File: src/rtl/bcd_pkg.sv
// Shared BCD types, constants and helpers for the BCD counter family.
package bcd_pkg;

    typedef logic [3:0] bcd_digit_t;

    localparam bcd_digit_t BCD_MAX = 4'd9;

    typedef enum logic [1:0] {
        IDLE    = 2'd0,
        RUN     = 2'd1,
        EXPIRED = 2'd2
    } bcd_dn_state_t;

    // Any non-BCD nibble (10..15) is treated as the largest legal digit.
    function automatic bcd_digit_t bcd_clamp(input bcd_digit_t d);
        return (d > BCD_MAX) ? BCD_MAX : d;
    endfunction

endpackage

File: src/rtl/bcd_digit_dn.sv
// One combinational BCD digit slice for the down-counter: decrements on
// request, rolling 0 over to 9, and reports whether the digit is zero.
module bcd_digit_dn
    import bcd_pkg::*;
(
    input  logic       dec_in,
    input  bcd_digit_t digit_in,
    output bcd_digit_t digit_out,
    output logic       is_zero
);

    // Next digit value; zero-detect feeds the borrow chain of higher digits.
    always_comb begin
        is_zero   = (digit_in == 4'd0);
        digit_out = digit_in;
        if (dec_in) begin
            digit_out = is_zero ? BCD_MAX : (digit_in - 4'd1);
        end
    end

endmodule

File: src/rtl/bcd_down_ctr.sv
// Multi-digit BCD countdown timer: loads a sanitised preset, decrements one
// step per enabled clock, pulses tc when reaching zero, then stops or wraps.
module bcd_down_ctr
    import bcd_pkg::*;
#(
    parameter int DIGITS = 2
)
(
    input  logic                  clk,
    input  logic                  reset,
    input  logic                  load,
    input  logic [4*DIGITS-1:0]   load_val,
    input  logic                  en,
    input  logic                  wrap,
    output logic [4*DIGITS-1:0]   out,
    output logic                  busy,
    output logic                  zero,
    output logic                  tc
);

    bcd_dn_state_t         state_q, state_d;
    logic [4*DIGITS-1:0]   count_q, count_d;
    logic [4*DIGITS-1:0]   dec_count;
    logic [4*DIGITS-1:0]   load_clamped;
    logic [DIGITS-1:0]     dec;
    logic [DIGITS-1:0]     is_zero;
    logic                  tc_q, tc_d;
    logic                  busy_q, busy_d;
    logic                  dec_req;
    logic                  cur_zero;
    logic                  dec_zero;
    logic                  load_zero;

    assign cur_zero  = &is_zero;
    assign dec_zero  = (dec_count == '0);
    assign load_zero = (load_clamped == '0);

    // A real decrement happens only in RUN with en, no load, and not when
    // sitting at zero with wrap low (that case just retires to EXPIRED).
    assign dec_req = (state_q == RUN) && en && !load && !(cur_zero && !wrap);

    for (genvar i = 0; i < DIGITS; i++) begin : g_digit
        assign load_clamped[4*i +: 4] = bcd_clamp(load_val[4*i +: 4]);

        if (i == 0) begin : g_lsd
            assign dec[i] = dec_req;
        end else begin : g_upper
            // Borrow reaches digit i once every lower digit is zero.
            assign dec[i] = dec_req & (&is_zero[i-1:0]);
        end

        bcd_digit_dn u_digit (
            .dec_in    (dec[i]),
            .digit_in  (count_q[4*i +: 4]),
            .digit_out (dec_count[4*i +: 4]),
            .is_zero   (is_zero[i])
        );
    end

    // Next-state logic: load has priority, then the RUN-state count step.
    always_comb begin
        state_d = state_q;
        count_d = count_q;
        tc_d    = 1'b0;
        if (load) begin
            count_d = load_clamped;
            state_d = load_zero ? EXPIRED : RUN;
        end else if (state_q == RUN && en) begin
            if (cur_zero && !wrap) begin
                state_d = EXPIRED;
            end else begin
                count_d = dec_count;
                if (dec_zero) begin
                    tc_d = 1'b1;
                    if (!wrap) begin
                        state_d = EXPIRED;
                    end
                end
            end
        end
        busy_d = (state_d == RUN);
    end

    // State, count, terminal-count pulse and busy flag registers.
    always_ff @(posedge clk or negedge reset) begin
        if (!reset) begin
            state_q <= IDLE;
            count_q <= '0;
            tc_q    <= 1'b0;
            busy_q  <= 1'b0;
        end else begin
            state_q <= state_d;
            count_q <= count_d;
            tc_q    <= tc_d;
            busy_q  <= busy_d;
        end
    end

    assign out  = count_q;
    assign tc   = tc_q;
    assign busy = busy_q;
    assign zero = cur_zero;

endmodule

File: config.mk
export PLATFORM = asap7
export DESIGN_NAME = bcd_down_ctr
export DESIGN_NICKNAME = d
export VERILOG_FILES = /design/src/rtl/bcd_pkg.sv /design/src/rtl/bcd_digit_dn.sv /design/src/rtl/bcd_down_ctr.sv
export SDC_FILE = /design/constraint.sdc
export NUM_CORES = 1
export LEC_CHECK = 0
export BUFFER_PORTS_ARGS = -buffer_cell BUFx2_ASAP7_75t_R
export CELL_PAD_IN_SITES_DETAIL_PLACEMENT = 2
export CELL_PAD_IN_SITES_GLOBAL_PLACEMENT = 2
export CORE_MARGIN = 1.5
export CORE_UTILIZATION = 36
export CORNER = WC
export DETAILED_ROUTE_END_ITERATION = 8
export PLACE_DENSITY_LB_ADDON = 0.1
export SETUP_SLACK_MARGIN = 2.0
export SLEW_MARGIN = 10
export SYNTH_ARGS = -nofsm -noshare
export SYNTH_HDL_FRONTEND = slang
export SYNTH_SLANG_ARGS = --single-unit
File: constraint.sdc
# times in ps, capacitances in fF
create_clock -name clk -period 880 [get_ports clk]
set_input_delay 176 -clock clk [delete_from_list [all_inputs] [get_ports clk]]
set_output_delay 176 -clock clk [all_outputs]
set_load 0.5 [all_outputs]
==> flow_metrics.py, run 1 <==
metrics = {
    "timing": {
        "skew_ps": 4.69,
        "slew_violations": 0,
        "rsz0062_at_grt": "false",
        "fmax_mhz": 1880,
        "maxSlewHeadroom_pct": 60.4,
        "tns_ps": 0,
        "period_share_pct": 60.4,
        "setup_viol": 0,
        "period_needed_ps": 532,
        "finalHoldViolCount": 0,
        "setup_slack_ps": 348,
        "worst_slew_pin_slew_ps": 127,
    },
    "yosys": {
        "synth_top_area_cell": "DFFASRHQNx1",
        "yosys-top-cells-area": "DFFASRHQNx1 35%, OA21x2 6.2%, INVx1 5.4%",
        "synth-seq-cells": 12,
        "netlist-cell-type-count": 32,
        "yosysTopAreaCellShare_pct": 34.8,
        "yosysWarnings": 1,
        "ys_async_sr_fraction_pct": 100,
        "syn_area_um2": 13.1,
        "synth.avg_cell_area_um2": 0.128,
        "synthFlopType": "DFFASRHQNx1",
        "synth_seq_area_share_pct": 34.8,
        "synth_cells": 102,
    },
    "placement": {
        "post-place-ws_ps": 278,
        "io_buffers": 23,
        "gp_congestion": 0.477,
        "placed_area_um2": 16.1,
        "dp_hpwl_um": 276,
    },
    "clocking": {
        "hold_buffers": 0,
        "clock_latency_ps": 62,
        "cts.sinks": 12,
        "clk_path_buf_depth": 2,
        "cts_max_level": 1,
        "cts_resized": 0,
        "cts_tree": "done",
        "clk_pin_slew_ps": 38,
        "root_buffer": "BUFx2",
        "cts_buffers": 3,
        "postCtsSetupRepairBufs": 0,
    },
    "die": {
        "fp.dieW_um": 9.03,
        "dieArea_um2": 81.5,
        "start_util_pct": 38.5,
        "rows": 21,
        "io_pins": 24,
        "coreArea_um2": 34.0,
        "die_h_um": 9.03,
    },
    "cells_and_area": {
        "layout_common_cells": "26 x BUFx2, 16 x INVx1, 12 x DFFASRHQNx1, 12 x TIEHIx1, 8 x OA21x2",
        "area_growth_pct": 25.8,
        "fin_nets": 150,
        "fin_area_um2": 16.4,
        "drive_gt1_share_pct": 38.2,
        "diodes": 0,
        "post-route-util_pct": 48.4,
        "final_common_cell": "BUFx2",
    },
    "job": {
        "drv_cap": 0,
    },
    "critical_path": {
        "crit_path_end_kind": "flip-flop",
        "crit_path_start_kind": "input port",
        "slowest_delay_ps": 98,
        "cp_data_required_time_ps": 912,
        "worst-setup-path-type": "in2reg",
        "critical_path_peak_fanout": 20,
        "path_cells": "BUFx2, INVx2, AND4x1, XNOR2x2, OR4x2, OAI21x1",
        "arrival_ps": 564,
        "cp_slowest_cell": "AND4x1",
    },
    "power_and_ir_drop": {
        "ir_worst_vdd_mv": 0.566,
        "power_density_nw_per_um2": 2110,
        "p_leak_uw": 0.154,
    },
    "route": {
        "drc": 0,
        "avgViaCountPerCell": 6.11,
        "drt_wl_total_um": 331,
        "final_antenna_net_count": 0,
        "num_vias": 1088,
        "wire_per_inst_um": 1.86,
        "firstDrtPassIters": 3,
        "drt-initial-drc-count": 12,
    },
    "global_routing": {
        "grt_max_degree": 21,
        "grt_pass1_vias": 1115,
        "grt_overflow_total": 0,
        "track_usage_pct": 5.38,
        "grt_pass1_wl_um": 538,
    },
    "hold_path": {
        "hp-class": "reg2reg",
    },
    "status": {
        "outcome": "finished, final reports clean",
    },
}
==> where the power goes <==
part | switching [µW] | leakage [µW] | internal, µW | total, µW
clock network | 4.45 | 0.00613 | 5.70 | 10.2
registers | 2.17 | 0.0292 | 11.5 | 13.7
logic | 5.44 | 0.118 | 5.37 | 10.9
total | 12.1 | 0.154 | 22.6 | 34.8
==> worst paths after layout <==
path                            startpoint  slack [ps]  depth (start not counted)    endpoint
worst max register to register      out[0]         355                          6  state_q[1]
min in group asynchronous            reset         113                          1      out[6]
worst min-delay path                out[4]         106                          1      out[4]
worst min register to register      out[4]         106                          1      out[4]
worst max-delay path                  load         348                          6  state_q[1]
max in group asynchronous            reset         739                          1      out[1]
==> registers in the layout, summed over array words and instances, names as in the netlist <==
signal / flops
state_q: 2
busy: 1
out: 8
tc: 1
==> final cells by class <==
cell class	count	area, µm²
sequential	12	4.55
clock buffer	4	0.394
tap	42	1.22
inverter	17	0.758
tie	12	0.525
timing repair buffer	23	1.68
multi-input combinational	68	7.32
fill	259	17.5
==> per-layer routing <==
layer / vias to the layer above / track usage [%] / part of all wire (%) / wire length (µm)
M4: 20 / 1.81 / 5.7 / 19
M7: - / 0 / 0 / 0
M1: 416 / - / - / -
M5: 0 / 2.79 / 6.3 / 21
M2: 601 / 10.3 / 36 / 120
M6: 0 / 0 / 0 / 0
M3: 51 / 11.3 / 51 / 169
==> critical path: cells and delay by family <==
kind / cells / cell delay [ps]
buf+inv: 2 / 116
simple gates: 2 / 175
compound gates: 1 / 22
xor+xnor: 1 / 70
==> synthesized netlist by cell type, types with 2 or more instances <==
cell         count
XNOR2x2          2
AO32x1           2
AND4x2           3
AOI21x1          4
OR3x1            4
OA21x2           8
OAI21x1          3
AND2x2           4
AO21x1           4
BUFx2            2
INVx1           16
OR4x1            4
DFFASRHQNx1     12
AO221x1          2
NAND2x1          5
AND3x1           5
NOR2x1           3
AND4x1           3
AOI211x1         2
OR2x2            2
==> per-stage QoR <==
step | total power, µW | hold WS, ps | instances
floorplan | 21.6 | 93.5 | 113
global route | 36.2 | 109 | 178
detailed placement | 25.0 | 104 | 174
global placement | 24.8 | 105 | 174
finish | 34.8 | 106 | 178
CTS | 35.1 | 104 | 178
==> kinds of logic (layout without fill, tap and decap cells) <==
logic type,Yosys count,after routing,share of synthesized area (%)
xor+xnor,2,2,2.45
other cells,1,12,0.334
simple gates,37,37,27.8
flops,12,12,34.8
buf+inv,21,44,8.92
compound gates,29,29,25.8
(Power assumes the default switching activity.)
==> run 2: changes to the inputs <==
--- a/config.mk
+++ b/config.mk
@@ -9,7 +9,7 @@
 export CELL_PAD_IN_SITES_DETAIL_PLACEMENT = 2
 export CELL_PAD_IN_SITES_GLOBAL_PLACEMENT = 2
 export CORE_MARGIN = 1.5
-export CORE_UTILIZATION = 36
+export CORE_UTILIZATION = 34
 export CORNER = WC
 export DETAILED_ROUTE_END_ITERATION = 8
 export PLACE_DENSITY_LB_ADDON = 0.1
==> constraint.sdc (replaced) <==
# times in ps, capacitances in fF
create_clock -name clk -period 510 [get_ports clk]
set_input_delay 102 -clock clk [delete_from_list [all_inputs] [get_ports clk]]
set_output_delay 102 -clock clk [all_outputs]
set_load 0.5 [all_outputs]
==> run 2 against run 1 <==
Clock skew increased by 0.51 ps; cell area increased by 3.9%; combinational power increased by 110%; clock-buffer cell count unchanged; wire length increased by 5.1%; first-iteration DRC count increased by 17%; sequential share of layout area decreased by 1.0 points; non-clock buffer count increased by 8; total power increased by 78%; worst setup slack got worse by 310 ps; register-to-register slack got worse by 320 ps.
==> flow_metrics.py, run 2 (same netlist as run 1, synthesis figures left out) <==
metrics = {
    "status": {
        "outcome": "finished, final reports clean",
    },
    "cells_and_area": {
        "layout_common_cells": "34 x BUFx2, 16 x INVx1, 12 x DFFASRHQNx1, 12 x TIEHIx1, 8 x OA21x2",
        "diodes": 0,
        "largest_reg_flops": 8,
        "drive_gt1_share_pct": 41.7,
        "area_growth_pct": 30.7,
        "ff_latch_area_um2": 4.55,
        "fill_cells": 271,
        "fin_area_um2": 17.1,
        "multi_input_area_um2": 7.32,
        "fin_nets": 158,
        "post-route-util_pct": 46.7,
        "final_common_cell": "BUFx2",
    },
    "critical_path": {
        "reg2reg_from": "out[1]",
        "slowest_delay_ps": 109,
        "r2r_end": "state_q[1]",
        "cp_slowest_cell": "DFFASRHQNx1",
        "critical_path_peak_fanout": 6,
        "crit_start": "out[1]",
        "cp_top_family": "simple AND/OR/NAND/NOR gates",
        "cp_data_required_time_ps": 543,
        "crit_path_start_kind": "flip-flop",
        "worst-setup-path-type": "reg2reg",
        "path_cells": "AND4x2, AND4x1, AND4x2, OAI21x1, OR4x2, OAI21x1",
        "crit_path_end_kind": "flip-flop",
        "r2r_cells": 6,
        "arrival_ps": 508,
        "crit_buf_inv": 0,
        "ff2ff_setup_slack_ps": 35,
    },
    "clocking": {
        "clk_pin_slew_ps": 40,
        "hold_buffers": 0,
        "cts_tree": "done",
        "postCtsSetupRepairBufs": 0,
        "cts_resized": 0,
        "cts_max_level": 1,
        "clk_path_buf_depth": 2,
        "root_buffer": "BUFx2",
        "cts_buffers": 3,
        "cts.sinks": 12,
        "clock_latency_ps": 61,
    },
    "job": {
        "drv_cap": 0,
    },
    "route": {
        "avgViaCountPerCell": 5.75,
        "drt_wl_total_um": 348,
        "wire_per_inst_um": 1.85,
        "m3_wirelength_um": 177,
        "firstDrtPassIters": 3,
        "final_antenna_net_count": 0,
        "drt-initial-drc-count": 14,
        "route.m4.wl_um": 15,
        "m2_length_um": 137,
        "drc": 0,
        "num_vias": 1081,
    },
    "placement": {
        "dp_hpwl_um": 296,
        "io_buffers": 23,
        "gp_congestion": 0.473,
        "placed_area_um2": 16.7,
    },
    "power_and_ir_drop": {
        "p_leak_uw": 0.162,
        "power.total_uw": 61.8,
        "power_density_nw_per_um2": 3620,
        "ir_worst_vdd_mv": 0.911,
    },
    "timing": {
        "finalHoldViolCount": 0,
        "worst_slew_pin_slew_ps": 122,
        "rsz0062_at_grt": "false",
        "skew_ps": 5.20,
        "holdWs_ps": 38.3,
        "maxSlewHeadroom_pct": 61.8,
        "period_share_pct": 93.2,
        "period_needed_ps": 475,
        "slew_violations": 0,
        "setup_viol": 0,
        "tns_ps": 0,
        "fmax_mhz": 2100,
    },
    "die": {
        "die_h_um": 9.20,
        "coreArea_um2": 36.6,
        "start_util_pct": 35.8,
        "fp.dieW_um": 9.20,
        "rows": 22,
        "io_pins": 24,
        "dieArea_um2": 84.7,
    },
    "global_routing": {
        "grt_overflow_total": 0,
        "grt_pass1_vias": 1152,
        "grt_max_degree": 20,
        "grt_pass1_wl_um": 566,
        "track_usage_pct": 5.23,
    },
    "hold_path": {
        "hp-class": "in2async",
    },
}
[run 2: cell count changes in the layout (fill, tap and decap cells not counted)]
cell | previous run | this run
BUFx2 | 26 | 34
[run 2: power breakdown]
group	switching, µW	leakage (µW)	internal (µW)
combinational	11.9	0.127	10.7
clock	7.76	0.00613	9.84
sequential	1.64	0.0292	19.8
[run 2: per-stage QoR]
step	setup WS, ps	cells
floorplan	36.8	113
global placement	49.4	184
detailed placement	39.9	184
CTS	34.8	188
global route	25.8	188
finish	34.5	188
[run 2: area by class of cell]
| cell class | count | area share (%) |
|---|---|---|
| flip-flops and latches | 12 | 26.6 |
| multi-input cells | 68 | 42.8 |
| well taps | 44 | 7.51 |
| tie cells | 12 | 3.07 |
| inverters | 17 | 4.44 |
| repair buffers | 31 | 13.2 |
| clock buffers | 4 | 2.30 |
[run 2: worst max path at each step]
stage               slack [ps]  cells past startpoint    endpoint
floorplan                   37                      7  state_q[1]
global placement            49                      6  state_q[1]
detailed placement          40                      6  state_q[1]
CTS                         35                      6  state_q[1]
global route                26                      6  state_q[1]
finish                      35                      6  state_q[1]
[run 2: routing by layer]
metal  vias up  part of all wire [%]  GRT usage [%]
M4          17                   4.3           1.51
M7           -                     0              0
M6           0                     0              0
M2         593                    39           10.5
M1         432                     -              -
M3          39                    51           11.3
M5           0                   4.9           1.96
==> run 3: changes to the inputs <==
--- a/config.mk
+++ b/config.mk
@@ -13,6 +13,7 @@
 export CORNER = WC
 export DETAILED_ROUTE_END_ITERATION = 8
 export PLACE_DENSITY_LB_ADDON = 0.1
+export RECOVER_POWER = 100
 export SETUP_SLACK_MARGIN = 2.0
 export SLEW_MARGIN = 10
 export SYNTH_ARGS = -nofsm -noshare
==> run 3 against run 2 <==
Clock power about the same; critical path type unchanged; sequential power about the same; critical path depth unchanged; fmax decreased by 2.5%; largest cell class unchanged; sequential cell count unchanged.
==> flow_metrics.py, run 3 (same netlist as run 1, synthesis figures left out) <==
metrics = {
    "status": {
        "outcome": "finished, final reports clean",
    },
    "die": {
        "coreArea_um2": 36.6,
        "fp.dieW_um": 9.20,
        "io_pins": 24,
        "dieArea_um2": 84.7,
        "die_h_um": 9.20,
        "rows": 22,
        "start_util_pct": 35.8,
    },
    "placement": {
        "gp_congestion": 0.473,
        "io_buffers": 23,
        "dp_hpwl_um": 296,
    },
    "critical_path": {
        "r2r_end": "state_q[1]",
        "ff2ff_setup_slack_ps": 22,
        "r2r_cells": 6,
        "crit_start": "out[1]",
        "cp_data_required_time_ps": 543,
        "worst-setup-path-type": "reg2reg",
        "crit_path_end_kind": "flip-flop",
        "crit_path_start_kind": "flip-flop",
        "arrival_ps": 520,
        "critical_path_peak_fanout": 6,
        "crit_path_end": "state_q[1]",
        "reg2reg_from": "out[1]",
    },
    "clocking": {
        "postCtsSetupRepairBufs": 0,
        "clk_pin_slew_ps": 40,
        "clk_path_buf_depth": 2,
        "hold_buffers": 0,
        "cts.sinks": 12,
        "cts_resized": 0,
        "cts_tree": "done",
        "root_buffer": "BUFx2",
        "cts_max_level": 1,
        "clock_latency_ps": 61,
        "cts_buffers": 3,
    },
    "power_and_ir_drop": {
        "clkPwrFrac_pct": 28.5,
        "switching_share_pct": 34.5,
        "switchingPower_uw": 21.3,
        "p_leak_uw": 0.161,
        "power_density_nw_per_um2": 3620,
        "seqPwrFrac_pct": 34.8,
        "combPwrFrac_pct": 36.7,
        "ir_worst_vdd_mv": 0.911,
        "internal-power_uw": 40.3,
        "power.total_uw": 61.7,
    },
    "route": {
        "final_antenna_net_count": 0,
        "drt-initial-drc-count": 14,
        "wire_per_inst_um": 1.85,
        "drc": 0,
        "firstDrtPassIters": 3,
        "drt_wl_total_um": 348,
        "avgViaCountPerCell": 5.77,
        "num_vias": 1085,
    },
    "timing": {
        "setup_viol": 0,
        "slew_violations": 0,
        "tns_ps": 0,
        "worst_slew_pin_slew_ps": 123,
        "period_needed_ps": 488,
        "finalHoldViolCount": 0,
        "skew_ps": 5.24,
        "fmax_mhz": 2050,
        "rsz0062_at_grt": "false",
        "maxSlewHeadroom_pct": 61.7,
        "period_share_pct": 95.6,
    },
    "hold_path": {
        "hp-class": "in2async",
    },
    "global_routing": {
        "grt_pass1_vias": 1152,
        "grt_overflow_total": 0,
        "grt_max_degree": 20,
        "grt_pass1_wl_um": 566,
        "track_usage_pct": 5.23,
    },
    "cells_and_area": {
        "area_growth_pct": 30.5,
        "final_common_cell": "BUFx2",
        "layout_common_cells": "34 x BUFx2, 16 x INVx1, 12 x DFFASRHQNx1, 12 x TIEHIx1, 8 x OA21x2",
        "diodes": 0,
        "post-route-util_pct": 46.7,
        "fin_nets": 158,
        "multi_input_area_um2": 7.30,
        "drive_gt1_share_pct": 41.0,
        "largest_reg_flops": 8,
        "ff_latch_area_um2": 4.55,
        "fill_cells": 271,
    },
    "job": {
        "drv_cap": 0,
    },
}
## run 3: final cells by class
type / count / area share, %
Tap cell: 44 / 7.51
Clock buffer: 4 / 2.31
Tie cell: 12 / 3.07
Timing Repair Buffer: 31 / 13.2
Inverter: 17 / 4.44
Multi-Input combinational cell: 68 / 42.8
Sequential cell: 12 / 26.6
## run 3: worst min path at each step
stage	slack, ps	to	cells past startpoint	startpoint
2_1_floorplan	74	busy	0	reset
3_3_place_gp	104	state_q[1]	2	state_q[0]
3_5_place_dp	103	state_q[1]	2	state_q[0]
4_1_cts	40	tc	1	reset
5_1_grt	39	tc	1	reset
6_report	38	out[5]	1	reset
## run 3: through the flow
stage,std cells,hold slack (ps),cell area (µm²),setup WS (ps)
5_1_grt,188,39.3,17.1,13.6
3_3_place_gp,184,104,16.7,49.4
4_1_cts,188,39.5,17.1,34.8
2_1_floorplan,113,73.8,13.6,36.8
6_report,188,38.3,17.1,22.5
3_5_place_dp,184,103,16.7,39.9
## run 3: power groups by stage
stage / Clock (µW) / Combinational (µW) / Sequential [µW]
finish: 17.6 / 22.7 / 21.5
global route: 18.4 / 24.2 / 21.6
CTS: 17.7 / 23.0 / 21.5
detailed placement: 0 / 23.0 / 22.0
global placement: 0 / 22.8 / 22.0
floorplan: 0 / 14.2 / 23.0
## run 3: metal layers
metal  track usage, %  routed length, µm
M7                  0                  0
M3               11.3                177
M4               1.51                 15
M2               10.5                137
M5               1.96                 17
M6                  0                  0
## run 3: worst max-delay path: stages (launching register included)
cell and delay (ps):
DFFASRHQNx1 109, AND4x1 88, AND4x1 66, AND4x2 66, OAI21x1 30, OR4x2 79
OAI21x1 21
